--- config.mk ---
export PLATFORM = asap7
export DESIGN_NAME = param_slave
export DESIGN_NICKNAME = d
export VERILOG_FILES = /design/src/rtl/slv_pkg.sv /design/src/rtl/slv_mem_array.sv /design/src/rtl/param_slave.sv
export SDC_FILE = /design/constraint.sdc
export NUM_CORES = 1
export LEC_CHECK = 0
export BUFFER_PORTS_ARGS = -buffer_cell BUFx2_ASAP7_75t_R
export CAP_MARGIN = 20
export CORE_ASPECT_RATIO = 0.8
export CORE_MARGIN = 2
export CORE_UTILIZATION = 50
export CORNER = BC
export DETAILED_ROUTE_END_ITERATION = 12
export GPL_TIMING_DRIVEN = 0
export PLACE_DENSITY_LB_ADDON = 0.2
export SETUP_SLACK_MARGIN = 2.0
export SLEW_MARGIN = 10
export SYNTH_ARGS = -nofsm -noshare
export SYNTH_HDL_FRONTEND = slang
export SYNTH_HIERARCHICAL = 1
export SYNTH_MINIMUM_KEEP_SIZE = 0
export SYNTH_SLANG_ARGS = --single-unit
--- constraint.sdc ---
# times in ps, capacitances in fF
create_clock -name clk -period 560 [get_ports clk]
set_clock_uncertainty 5 [all_clocks]
set_input_delay 28 -clock clk [delete_from_list [all_inputs] [get_ports clk]]
set_output_delay 28 -clock clk [all_outputs]
set_load 1 [all_outputs]
--- src/rtl/slv_pkg.sv ---
// Shared types and default parameter values for the param_slave register-file slave.
package slv_pkg;

  typedef enum logic [1:0] {
    IDLE = 2'd0,
    WAIT = 2'd1,
    RESP = 2'd2
  } slv_state_e;

  localparam int unsigned DEF_DATA_W      = 32;
  localparam int unsigned DEF_ADDR_W      = 32;
  localparam int unsigned DEF_DEPTH       = 16;
  localparam int unsigned DEF_BASE_ADDR   = 0;
  localparam int unsigned DEF_WAIT_STATES = 2;

  // Word-index width; a single-word array still needs one index bit.
  function automatic int unsigned idx_w(input int unsigned depth);
    return (depth > 1) ? $clog2(depth) : 1;
  endfunction

endpackage

--- src/rtl/slv_mem_array.sv ---
// DEPTH x DATA_W register file: synchronous write and clear, combinational read.
module slv_mem_array #(
  parameter int unsigned DATA_W = 32,
  parameter int unsigned DEPTH  = 16,
  parameter int unsigned IDX_W  = 4
) (
  input  logic              clk,
  input  logic              clr,
  input  logic              we,
  input  logic [IDX_W-1:0]  idx,
  input  logic [DATA_W-1:0] wdata,
  output logic [DATA_W-1:0] rdata
);

  logic [DATA_W-1:0] mem [DEPTH];

  always_ff @(posedge clk) begin
    if (clr) begin
      for (int i = 0; i < int'(DEPTH); i++) begin
        mem[i] <= '0;
      end
    end else if (we) begin
      mem[idx] <= wdata;
    end
  end

  // Guard against indices past DEPTH when DEPTH is not a power of two.
  always_comb begin
    rdata = '0;
    if (32'(idx) < DEPTH) begin
      rdata = mem[idx];
    end
  end

endmodule

--- src/rtl/param_slave.sv ---
// Single-port request/response slave with programmable wait states and address window.
module param_slave
  import slv_pkg::*;
#(
  parameter int unsigned DATA_W      = DEF_DATA_W,
  parameter int unsigned ADDR_W      = DEF_ADDR_W,
  parameter int unsigned DEPTH       = DEF_DEPTH,
  parameter int unsigned BASE_ADDR   = DEF_BASE_ADDR,
  parameter int unsigned WAIT_STATES = DEF_WAIT_STATES
) (
  input  logic              clk,
  input  logic              rst,
  input  logic              sel,
  input  logic              RW,
  input  logic [ADDR_W-1:0] addr,
  input  logic [DATA_W-1:0] DataToSlave,
  output logic [DATA_W-1:0] DataFromSlave,
  output logic              ready,
  output logic              err,
  output logic              busy
);

  localparam int unsigned IDX_W = idx_w(DEPTH);
  // One extra bit so BASE_ADDR+DEPTH cannot wrap at the top of the address space.
  localparam logic [ADDR_W:0] LO_ADDR = (ADDR_W+1)'(BASE_ADDR);
  localparam logic [ADDR_W:0] HI_ADDR = LO_ADDR + (ADDR_W+1)'(DEPTH);

  slv_state_e        state_q, state_d;
  logic [3:0]        cnt_q, cnt_d;
  logic              rw_q;
  logic [ADDR_W-1:0] addr_q;
  logic [DATA_W-1:0] wdata_q;

  logic              in_range;
  logic [IDX_W-1:0]  idx;
  logic [DATA_W-1:0] rdata;
  logic              we;

  always_comb begin
    state_d = state_q;
    cnt_d   = cnt_q;
    unique case (state_q)
      IDLE: begin
        if (sel) begin
          state_d = (WAIT_STATES > 0) ? WAIT : RESP;
          cnt_d   = 4'(WAIT_STATES);
        end
      end
      WAIT: begin
        cnt_d = cnt_q - 4'd1;
        if (cnt_q <= 4'd1) begin
          state_d = RESP;
        end
      end
      RESP:    state_d = IDLE;
      default: state_d = IDLE;
    endcase
  end

  always_ff @(posedge clk) begin
    if (rst) begin
      state_q <= IDLE;
      cnt_q   <= '0;
      rw_q    <= 1'b0;
      addr_q  <= '0;
      wdata_q <= '0;
    end else begin
      state_q <= state_d;
      cnt_q   <= cnt_d;
      if (state_q == IDLE && sel) begin
        rw_q    <= RW;
        addr_q  <= addr;
        wdata_q <= DataToSlave;
      end
    end
  end

  assign in_range = ({1'b0, addr_q} >= LO_ADDR) && ({1'b0, addr_q} < HI_ADDR);
  assign idx      = IDX_W'(addr_q - ADDR_W'(BASE_ADDR));
  assign we       = (state_q == RESP) && rw_q && in_range;

  slv_mem_array #(
    .DATA_W (DATA_W),
    .DEPTH  (DEPTH),
    .IDX_W  (IDX_W)
  ) u_mem (
    .clk   (clk),
    .clr   (rst),
    .we    (we),
    .idx   (idx),
    .wdata (wdata_q),
    .rdata (rdata)
  );

  always_comb begin
    ready         = (state_q == RESP);
    busy          = (state_q != IDLE);
    err           = ready && !in_range;
    DataFromSlave = '0;
    if (ready && !rw_q && in_range) begin
      DataFromSlave = rdata;
    end
  end

endmodule

# Word-level counts from Yosys, hierarchy flattened
# Memory sizes are Yosys's and may differ from the RTL's. A register that Yosys moved wholly into a read port is not among the register bits.
# Index checks and enable logic that the tools add are counted.
# Widths: inputs -> output; s select.
[word_totals] memories=1 input_bits=68 ff_bits=71 ramBits=512
[op_classes] order_cmp=2 n_mux=16 addsub=1 reduce_logical=14 eq_ne=4
[memory_table] memory="u_mem.mem" depth=16 word_bits=32 rd=1 rd_clocked_by_memory_dff=1 write_ports=16 line_no="slv_mem_array.sv:15" rtl="logic [DATA_W-1:0] mem [DEPTH];"
[op_table] op="$mux 32" n=2
[op_table] op="$lt 32x5->1 const B" n=1
[op_table] op="$reduce_or 32->1" n=1
[op_table] op="$mux 4" n=4
[op_table] op="$pmux 4 s2" n=1
[op_table] op="$logic_and 1x1->1" n=6
[op_table] op="$mux 1" n=6
[op_table] op="$le 4x1->1 const B" n=1
[op_table] op="$mux 2" n=2
[op_table] op="$ne 2x2->1 const B" n=2
[op_table] op="$pmux 2 s2" n=1
[op_table] op="$reduce_and 2->1" n=2
[op_table] op="$reduce_bool 2->1" n=2
[op_table] op="$sub 4x1->4 const B" n=1
[op_table] op="$eq 2x1->1 const B" n=1
[op_table] op="$eq 2x2->1 const B" n=1
[op_table] op="$logic_not 1->1" n=2
[op_table] op="$logic_not 2->1" n=1

# Depth between registers and ports, before layout
# Gate-level depths: netlist of run 1.
[depth] word_depth=8 depth_mapped=11

# Modules after synthesis
# Netlist of run 1, hierarchy kept.
[by_module_without_submodules] module="slv_mem_array" cells_each=2952 seq_area_each_um2=149.299 area_per_inst_um2=377.695 n_inst=1
[by_module_without_submodules] module="param_slave" cells_each=346 seq_area_each_um2=20.704 area_per_inst_um2=45.898 n_inst=1

# Least setup slack after synthesis of run 1
# No wires, ideal clock.
[synth_path] path_type="register to register" start="reg addr_q[19]" end="mem u_mem.mem[2][0]" path_buffers=3 path_stages_with_launch=12 setup_ps=15.1 t_required_ps=539.9 path_slack_ps=248.0 synth_period_minus_slack_ps=312.0 t_arrival_ps=291.9 path_cell_list="DFFHQNx1 > AND4x1 > AND5x1 > AND4x2 > BUFx6f > AND3x1 > INVx1 > OR4x1 > BUFx6f > BUFx6f > OAI22x1 > OA21x2"
[synth_lines] element="from (decl)" line_no="param_slave.sv:31" rtl="logic [ADDR_W-1:0] addr_q;"
[synth_lines] element="from (signal assigned)" line_no="param_slave.sv:72" rtl="addr_q <= addr;"
[synth_lines] element="to (decl)" line_no="slv_mem_array.sv:15"

==> run summary, run 1 <==
VDD IR max = 3.74 mV
syn_nets = 3366
library cells used by synthesis = 28
total global routing overflow = 0
Synthesis Warnings = 33
clk sinks = 583
post-route ant nets = 0
maxcap violations = 0
Slowest-stage cell, CP = AND4x2
share of layout cells above drive strength 1 = 41.8%
DRT iter0 DRCs = 1070
Initial Util = 50.9%
Total GRT Usage = 12.5%
reg2reg setup slack = 180 ps
Synth top area share = 40.1%
via count = 33998
crit path launch type = flop
actual slew at the worst max-slew pin = 70.6 ps
final net count = 3747
crit path from = addr_q[6]
input/output buffers = 102
Final setup violation count = 0
slew margin rel. = 77.9%
Cell Chain, Critical Path = AND4x1 > AND5x1 > AND4x2 > BUFx6f > AND3x1 > INVx1 > OR4x1 > BUFx6f > BUFx6f > OAI22x1 > OA21x2
Pre-antenna DRT Iters = 5
sequential area share after synthesis = 40.1%
minimum clock period after layout = 380 ps
total power = 0.00336 W
placed insts = 3638
Worst R2R End = u_mem/mem[2][4]
Final TNS setup = 0 ps
reg-to-reg startpoint = addr_q[6]
CTS tree = built
# Post-CTS Setup Buffers = 0
Synth Cell Area = 424 sq um
Most Frequent Cell on Critical Path = BUFx6f
CP arrival = 442 ps
max incr delay on CP = 44 ps
buffer and inverter count on the worst path = 4
# fillers = 4173
Clk Latency, worst-skew pair = 81 ps
Core ar. = 832 sq um
final worst slack = 180 ps
Detailed Place HPWL = 9.24 mm
Worst Hold End = addr_q[10]
Final Hold Viols = 0
ys flop type = DFFHQNx1
pin count of the biggest net entering global routing = 26
count leader, synth = DFFHQNx1
Worst Path Required = 621 ps
DP Worst Slack = 199 ps
PD cells = 7190 mW/mm^2
PostCTS Resize Cnt = 0
post-route non-filler standard cell count = 3936
asr flop ratio synth = 0%
drt drc = 0
CTS clk-pin slew, worst paths = 14 ps
FP Rows = 95
Leakage = 332 nW
root buf cell = BUFx8
die footprint = 0.00110 sq mm
area growth from synthesis to layout = 10.4%
hold buffers post-CTS = 248
first-pass GRT wire length = 17.3 mm
Mean Syn Cell Area = 0.128 sq um
Syn Inst Count = 3298
Max FO, Critical Path = 10
vias per std cell = 8.64
hold_sp = addr[10]
top post-synthesis cells by count = 583 x DFFHQNx1, 324 x OA21x2, 321 x OA211x2, 305 x INVx1, 300 x NAND2x1
I/O Pins = 103
vias in the first global route = 29406
Die W = 36.5 um
status = complete, no violations
final hold slack = 10.2 ps
Longest Clk Path Bufs = 3
synth top area cells = DFFHQNx1 40%, OA211x2 8.8%, OA21x2 7.8%
Seq cells post-synth = 583
hold crit path type = in -> reg
CTS Buf Count = 29
Final period util = 67.9%
cell taking the most area after synthesis = DFFHQNx1
die height = 30.0 um
unrepaired setup endpoints after global routing = false
CP endpoint kind = flop
H-tree depth = 1
Final Max Tran Viols = 0
cells on worst reg2reg path = 11
final WL = 12.1 mm
f_max = 2630 MHz
WL/cell = 3.06 um
delay-heaviest family, CP = simple AND/OR/NAND/NOR gates
WS Path Type = reg -> reg
hold depth = 6
ANT cells = 0
routability cong. = 0.655
## how the worst max path moves through the flow
stage	end	slack (ps)	cells after the start
after floorplan	u_mem/mem[2][0]	248	11
after global placement	u_mem/mem[2][8]	204	11
after detailed placement	u_mem/mem[2][7]	199	11
after CTS	DataFromSlave[27]	183	9
after global routing	DataFromSlave[26]	174	9
final	u_mem/mem[2][4]	180	11
## cell families after synthesis
logic type                synth area share [%]
and+or+nand+nor                           17.4
xor gates and xnor gates                0.0379
buffers and inverters                     10.3
DFF                                       40.1
AOI/OAI and AO/OA                         32.1
## flip-flops by register name (all words and copies together), names as in the netlist
name,cells
rw_q,1
addr_q,32
cnt_q,4
wdata_q,32
state_q,2
u_mem/mem,512
## layout make-up
cell class                 count  area (sq um)  share of cell area [%]
buffer                       360          30.3                    6.47
clock buffer                  43          10.9                    2.34
clock inverter                 7         0.583                   0.125
inverter                     306          13.4                    2.87
multi-input combinational   2049           210                    44.9
sequential                   583           170                    36.4
tap                          238          6.94                    1.48
timing repair buffer         350          25.5                    5.46
## report_power, final
group          internal [W]  switching [W]  total (W)
Clock              0.000554       0.000557    0.00111
Combinational      0.000264       0.000379   0.000643
Sequential          0.00160      0.0000114    0.00161
Total               0.00241       0.000947    0.00336
## worst register-to-register path, stage by stage (launching register included)
cell	delay, ps
DFFHQNx1	43
AND4x1	25
AND5x1	33
AND4x2	44
BUFx6f	28
AND3x1	28
INVx1	24
OR4x1	40
BUFx6f	25
BUFx6f	24
OAI22x1	30
OA21x2	18
## per-stage QoR
step                      instance area [sq um]  utilization [%]
after floorplan                             424                -
after global placement                      438             52.6
after detailed placement                    438             52.6
after CTS                                   468             56.2
after global routing                        468             56.2
final                                       468             56.2
## routing by layer
layer	GRT usage (%)	vias up	wire length [um]	share of wire, %
M4	2.88	278	1640	14
M2	30.5	18692	4380	36
M5	2.46	4	412	3.4
M7	0	-	0	0
M3	25.1	2861	5630	47
M1	-	12163	-	-
M6	0	0	1	0.0083
## cell usage in the layout, fill, tap and decap left out, types with 26 or more instances in the layout
cell	instances
BUFx3	39
AND3x1	195
BUFx2	627
OA33x2	64
NAND2x1	300
OA21x2	324
DFFHQNx1	583
OR3x1	40
AND2x2	36
BUFx6f	40
INVx1	305
BUFx16f	26
OAI22x1	65
AND4x2	33
OAI21x1	256
NOR2x1	193
AO21x1	192
OA211x2	321
Note: power is estimated with default switching activity, not from simulation.
==> run 2: changes to the inputs <==
- ABC_AREA: unset -> 1
- clock period: 560 -> 370 ps (I/O delays scaled with it)
==> run summary, run 2 <==
status = complete, no violations
WL/cell = 3.06 um
Detailed Place HPWL = 7.79 mm
Largest register FFs = 512
reg-to-reg startpoint = addr_q[16]
top post-synthesis cells by count = 617 x NOR2x1, 583 x DFFHQNx1, 512 x OAI22x1, 262 x OAI21x1, 183 x BUFx2
Initial Util = 50.9%
Mean Syn Cell Area = 0.146 sq um
share of layout cells above drive strength 1 = 25.6%
CP arrival = 419 ps
final worst slack = 6.68 ps
H-tree depth = 1
Max FO, Critical Path = 10
CTS tree = built
Final Hold Viols = 0
final WL = 10.6 mm
Synth top area share = 41.7%
Clk Latency, worst-skew pair = 83 ps
actual slew at the worst max-slew pin = 101 ps
Syn Inst Count = 2782
ys flop type = DFFHQNx1
DP Worst Slack = 17.9 ps
Final Cell Area = 458 sq um
Final period util = 98.2%
Pre-antenna DRT Iters = 4
synth top area cells = DFFHQNx1 42%, OAI22x1 18%, NOR2x1 13%
via count = 28422
f_max = 2750 MHz
Largest Register = u_mem/mem
CP endpoint kind = flop
cell taking the most area after synthesis = DFFHQNx1
Total GRT Usage = 11.7%
PD cells = 11200 mW/mm^2
Logic pwr share = 16.3%
clk sinks = 583
internal power = 0.00365 W
count leader, synth = NOR2x1
Longest Clk Path Bufs = 3
hold_sp = addr[27]
root buf cell = BUFx8
asr flop ratio synth = 0%
Synthesis Warnings = 33
most common cell after layout, fill and taps aside = NOR2x1
unrepaired setup endpoints after global routing = false
library cells used by synthesis = 26
crit path launch type = flop
highest-count cells in the layout ignoring fill and taps = 617 x NOR2x1, 583 x DFFHQNx1, 582 x BUFx2
Sequential cell area = 170 sq um
syn_nets = 2850
Final TNS setup = 0 ps
CTS clk-pin slew, worst paths = 17 ps
final net count = 3288
vias per std cell = 8.18
routability cong. = 0.601
input/output buffers = 102
Worst R2R End = u_mem/mem[10][15]
Core ar. = 800 sq um
# fillers = 3661
crit path from = addr_q[16]
first-pass GRT wire length = 15.5 mm
Final setup violation count = 0
cells on worst reg2reg path = 13
WS Path Type = reg -> reg
area growth from synthesis to layout = 12.4%
slew margin rel. = 68.5%
maxcap violations = 0
ANT cells = 0
I/O Pins = 103
minimum clock period after layout = 363 ps
pin count of the biggest net entering global routing = 28
die footprint = 0.00106 sq mm
post-route ant nets = 0
CTS Buf Count = 30
Worst Hold End = addr_q[27]
drt drc = 0
final hold slack = 9.48 ps
reg2reg setup slack = 7 ps
Final Max Tran Viols = 0
Synth Cell Area = 407 sq um
vias in the first global route = 25517
multi-input logic area = 204 sq um
FP Rows = 93
Die W = 35.9 um
Sw Ratio = 28.9%
register share of total power = 47.2%
switching power = 0.00148 W
hold crit path type = in -> reg
clock power share = 36.4%
Seq cells post-synth = 583
DRT iter0 DRCs = 469
placed standard-cell area = 422 sq um
total power = 0.00514 W
Regs by FF count = u_mem/mem x512, addr_q x32, wdata_q x32
VDD IR max = 5.01 mV
die height = 29.5 um
sequential area share after synthesis = 41.7%
Worst Path Required = 426 ps
Leakage = 261 nW
total global routing overflow = 0
hold depth = 7
-- run 2: through the flow --
step	instances	utilization, %
2_1_floorplan	2782	-
3_3_place_gp	3117	52.7
3_5_place_dp	3117	52.7
4_1_cts	3468	57.2
5_1_grt	3474	57.3
6_report	3474	57.3
-- run 2: worst max-delay path by stage --
stage	to	slack, ps	depth (start not counted)
floorplan	u_mem/mem[5][10]	85	13
global placement	u_mem/mem[15][18]	22	13
detailed placement	u_mem/mem[15][19]	18	13
CTS	u_mem/mem[15][13]	5	13
global route	DataFromSlave[16]	3	11
finish	u_mem/mem[10][15]	7	13
-- run 2: timing repair --
| action | in CTS | in global routing |
|---|---|---|
| endpoints found under the setup margin | 1 | 45 |
| hold buffers | 298 | 0 |
| gates resized for setup | 0 | 2 |
| endpoints found under the hold margin | 94 | 0 |
| setup buffers | 0 | 6 |
| pin swaps | 1 | 3 |
-- run 2: metal layers --
| metal | vias to the layer above | GRT usage, % | share of wire [%] | wire [um] |
|---|---|---|---|---|
| M1 | 10395 | - | - | - |
| M2 | 15924 | 29.3 | 40 | 4270 |
| M3 | 1956 | 22.3 | 45 | 4800 |
| M4 | 140 | 4.10 | 13 | 1380 |
| M5 | 7 | 1.14 | 1.4 | 153 |
| M6 | 0 | 0 | 0.094 | 10 |
| M7 | - | 0 | 0 | 0 |
-- run 2: cells by family (layout without fill, tap and decap cells) --
| family | count (synthesis) | after routing | share of synthesized area (%) |
|---|---|---|---|
| buffers and inverters | 408 | 867 | 8.22 |
| AO/OA/AOI/OAI | 975 | 975 | 31.4 |
| AND/OR/NAND/NOR | 816 | 816 | 18.7 |
| flip-flops | 583 | 583 | 41.7 |
-- run 2: power groups by stage --
stage          clock network [W]  logic, W  registers [W]
2_1_floorplan                  0  0.000598        0.00251
3_3_place_gp                   0  0.000736        0.00251
3_5_place_dp                   0  0.000742        0.00251
4_1_cts                  0.00188  0.000826        0.00243
5_1_grt                  0.00194  0.000863        0.00242
6_report                 0.00187  0.000839        0.00243
-- run 2: area by class of cell --
type / instances / share of cell area (%)
Buffer: 255 / 5.82
Tap cell: 233 / 1.48
Clock buffer: 44 / 2.74
Timing Repair Buffer: 406 / 6.48
Multi-Input combinational cell: 1791 / 44.5
Clock inverter: 9 / 0.357
Sequential cell: 583 / 37.1
Inverter: 153 / 1.50
-- run 2: worst max-delay path: stages (launching register included) --
cell and delay, ps:
DFFHQNx1 44, NAND2x1 16, NOR2x1 12, NAND2x1 12, NOR2x1 12, NAND2x2 27
BUFx4f 30, NOR2x1 25, NAND2x2 25, NOR2x2 23, NAND2x2 28, NAND2x2 26
BUFx12f 24, OAI22x1 10
==> run 3: changes to the inputs <==
- ABC_AREA: 1 -> 0
==> run summary, run 3 (synthesis results as in run 1) <==
Worst Path Required = 431 ps
Regs by FF count = u_mem/mem x512, addr_q x32, wdata_q x32
final net count = 3799
Pre-antenna DRT Iters = 5
slew margin rel. = 78.3%
die footprint = 0.00110 sq mm
Slowest-stage cell, CP = DFFHQNx1
area growth from synthesis to layout = 11.3%
Final Hold Viols = 0
Final period util = 98.7%
minimum clock period after layout = 365 ps
pin count of the biggest net entering global routing = 26
reg2reg setup slack = 5 ps
Core ar. = 832 sq um
Most Frequent Cell on Critical Path = BUFx6f
f_max = 2740 MHz
WL M2 = 4.39 mm
vias per std cell = 8.64
final WL = 12.2 mm
post-route ant nets = 0
CTS tree = built
first-pass GRT wire length = 17.5 mm
unrepaired setup endpoints after global routing = false
clk sinks = 583
Largest register FFs = 512
CTS Buf Count = 29
Die W = 36.5 um
root buf cell = BUFx8
ANT cells = 0
Leakage = 334 nW
Worst R2R End = u_mem/mem[2][4]
Max FO, Critical Path = 10
total global routing overflow = 0
via count = 34446
Final Max Tran Viols = 0
status = complete, no violations
CP arrival = 427 ps
hold_sp = addr[30]
VDD IR max = 5.68 mV
post-route non-filler standard cell count = 3988
input/output buffers = 102
most common cell after layout, fill and taps aside = BUFx2
die height = 30.0 um
WL/cell = 3.06 um
CP endpoint kind = flop
Initial Util = 50.9%
maxcap violations = 0
DRT iter0 DRCs = 1045
cells on worst reg2reg path = 11
Worst Hold End = addr_q[30]
reg-to-reg startpoint = addr_q[4]
drt drc = 0
buffer and inverter count on the worst path = 4
Clk Latency, worst-skew pair = 84 ps
actual slew at the worst max-slew pin = 69.3 ps
PD cells = 10800 mW/mm^2
FP Rows = 95
WS Path Type = reg -> reg
H-tree depth = 1
Final setup violation count = 0
delay-heaviest family, CP = simple AND/OR/NAND/NOR gates
CTS clk-pin slew, worst paths = 20 ps
placed insts = 3638
share of layout cells above drive strength 1 = 42.6%
M3 Wirelength = 5.72 mm
Detailed Place HPWL = 9.24 mm
Cell Chain, Critical Path = AND4x1 > AND5x1 > AND4x2 > BUFx6f > AND3x1 > INVx1 > OR4x1 > BUFx6f > BUFx6f > OAI22x1 > OA21x2
Total GRT Usage = 12.7%
max incr delay on CP = 44 ps
routability cong. = 0.655
vias in the first global route = 29774
Longest Clk Path Bufs = 3
highest-count cells in the layout ignoring fill and taps = 673 x BUFx2, 583 x DFFHQNx1, 324 x OA21x2
hold crit path type = in -> reg
crit path launch type = flop
I/O Pins = 103
hold depth = 7
Largest Register = u_mem/mem
Final TNS setup = 0 ps
WL M4 = 1.65 mm
==> run 3: cell count changes in the layout (fill, tap and decap cells not counted), moves of 130 or more <==
cell     before  now
AND3x1        0  195
AO21x1       31  192
AOI21x1     131    1
INVx1       145  305
NAND2x1      96  300
NOR2x1      617  193
OA211x2      39  321
OA21x2        0  324
OAI22x1     512   65
==> run 3: final cells by class <==
type / instances / area [sq um]
fill: 4144 / 361
buffer: 360 / 30.4
timing repair buffer: 402 / 29.3
multi-input combinational: 2049 / 210
inverter: 306 / 13.4
clock buffer: 43 / 10.9
clock inverter: 7 / 0.583
sequential: 583 / 170
tap: 238 / 6.94
==> run 3: worst reg2reg max path: stages, from the launching register on <==
cell and delay, ps:
DFFHQNx1 44, AND4x1 24, AND5x1 33, AND4x2 32
BUFx6f 20, AND3x1 29, INVx1 24, OR4x1 40
BUFx6f 24, BUFx6f 25, OAI22x1 30, OA21x2 18
==> run 3: layer usage <==
metal	part of all wire, %	vias up	track usage (%)
M3	47	3036	25.5
M6	0.0082	0	0
M4	14	319	2.77
M7	0	-	0
M1	-	12267	-
M5	3.5	6	2.53
M2	36	18818	30.7
==> run 3: metrics by stage <==
step	utilization, %	hold WS (ps)	area, sq um	setup WS (ps)	total power, W
after global routing	56.6	6.59	471	2.31	0.00519
after global placement	52.6	27.3	438	14.0	0.00338
final	56.6	9.03	471	4.75	0.00511
after detailed placement	52.6	27.6	438	9.24	0.00339
after floorplan	-	8.23	424	58.0	0.00320
after CTS	56.6	2.52	471	2.03	0.00509
==> run 3: power by group <==
part | internal [W] | switching (W) | total, W
Combinational | 0.000414 | 0.000580 | 0.000994
Sequential | 0.00241 | 0.0000179 | 0.00243
Clock | 0.000839 | 0.000847 | 0.00169
Total | 0.00367 | 0.00144 | 0.00511
==> run 3: worst max path at each step <==
stage	start	endpoint	slack (ps)	cells after the start
2_1_floorplan	addr_q[19]	u_mem/mem[2][0]	58	11
3_3_place_gp	addr_q[6]	u_mem/mem[2][8]	14	11
3_5_place_dp	addr_q[19]	u_mem/mem[2][7]	9	11
4_1_cts	addr_q[0]	DataFromSlave[27]	2	9
5_1_grt	addr_q[0]	DataFromSlave[2]	2	9
6_report	addr_q[4]	u_mem/mem[2][4]	5	11
==> run 3: what timing repair did <==
item                       4_1_cts  5_1_grt
setup endpoints to repair        0       48
hold endpoints to repair        71        0
gates resized for setup          0        6
setup buffers                    0        1
hold buffers                   299        0
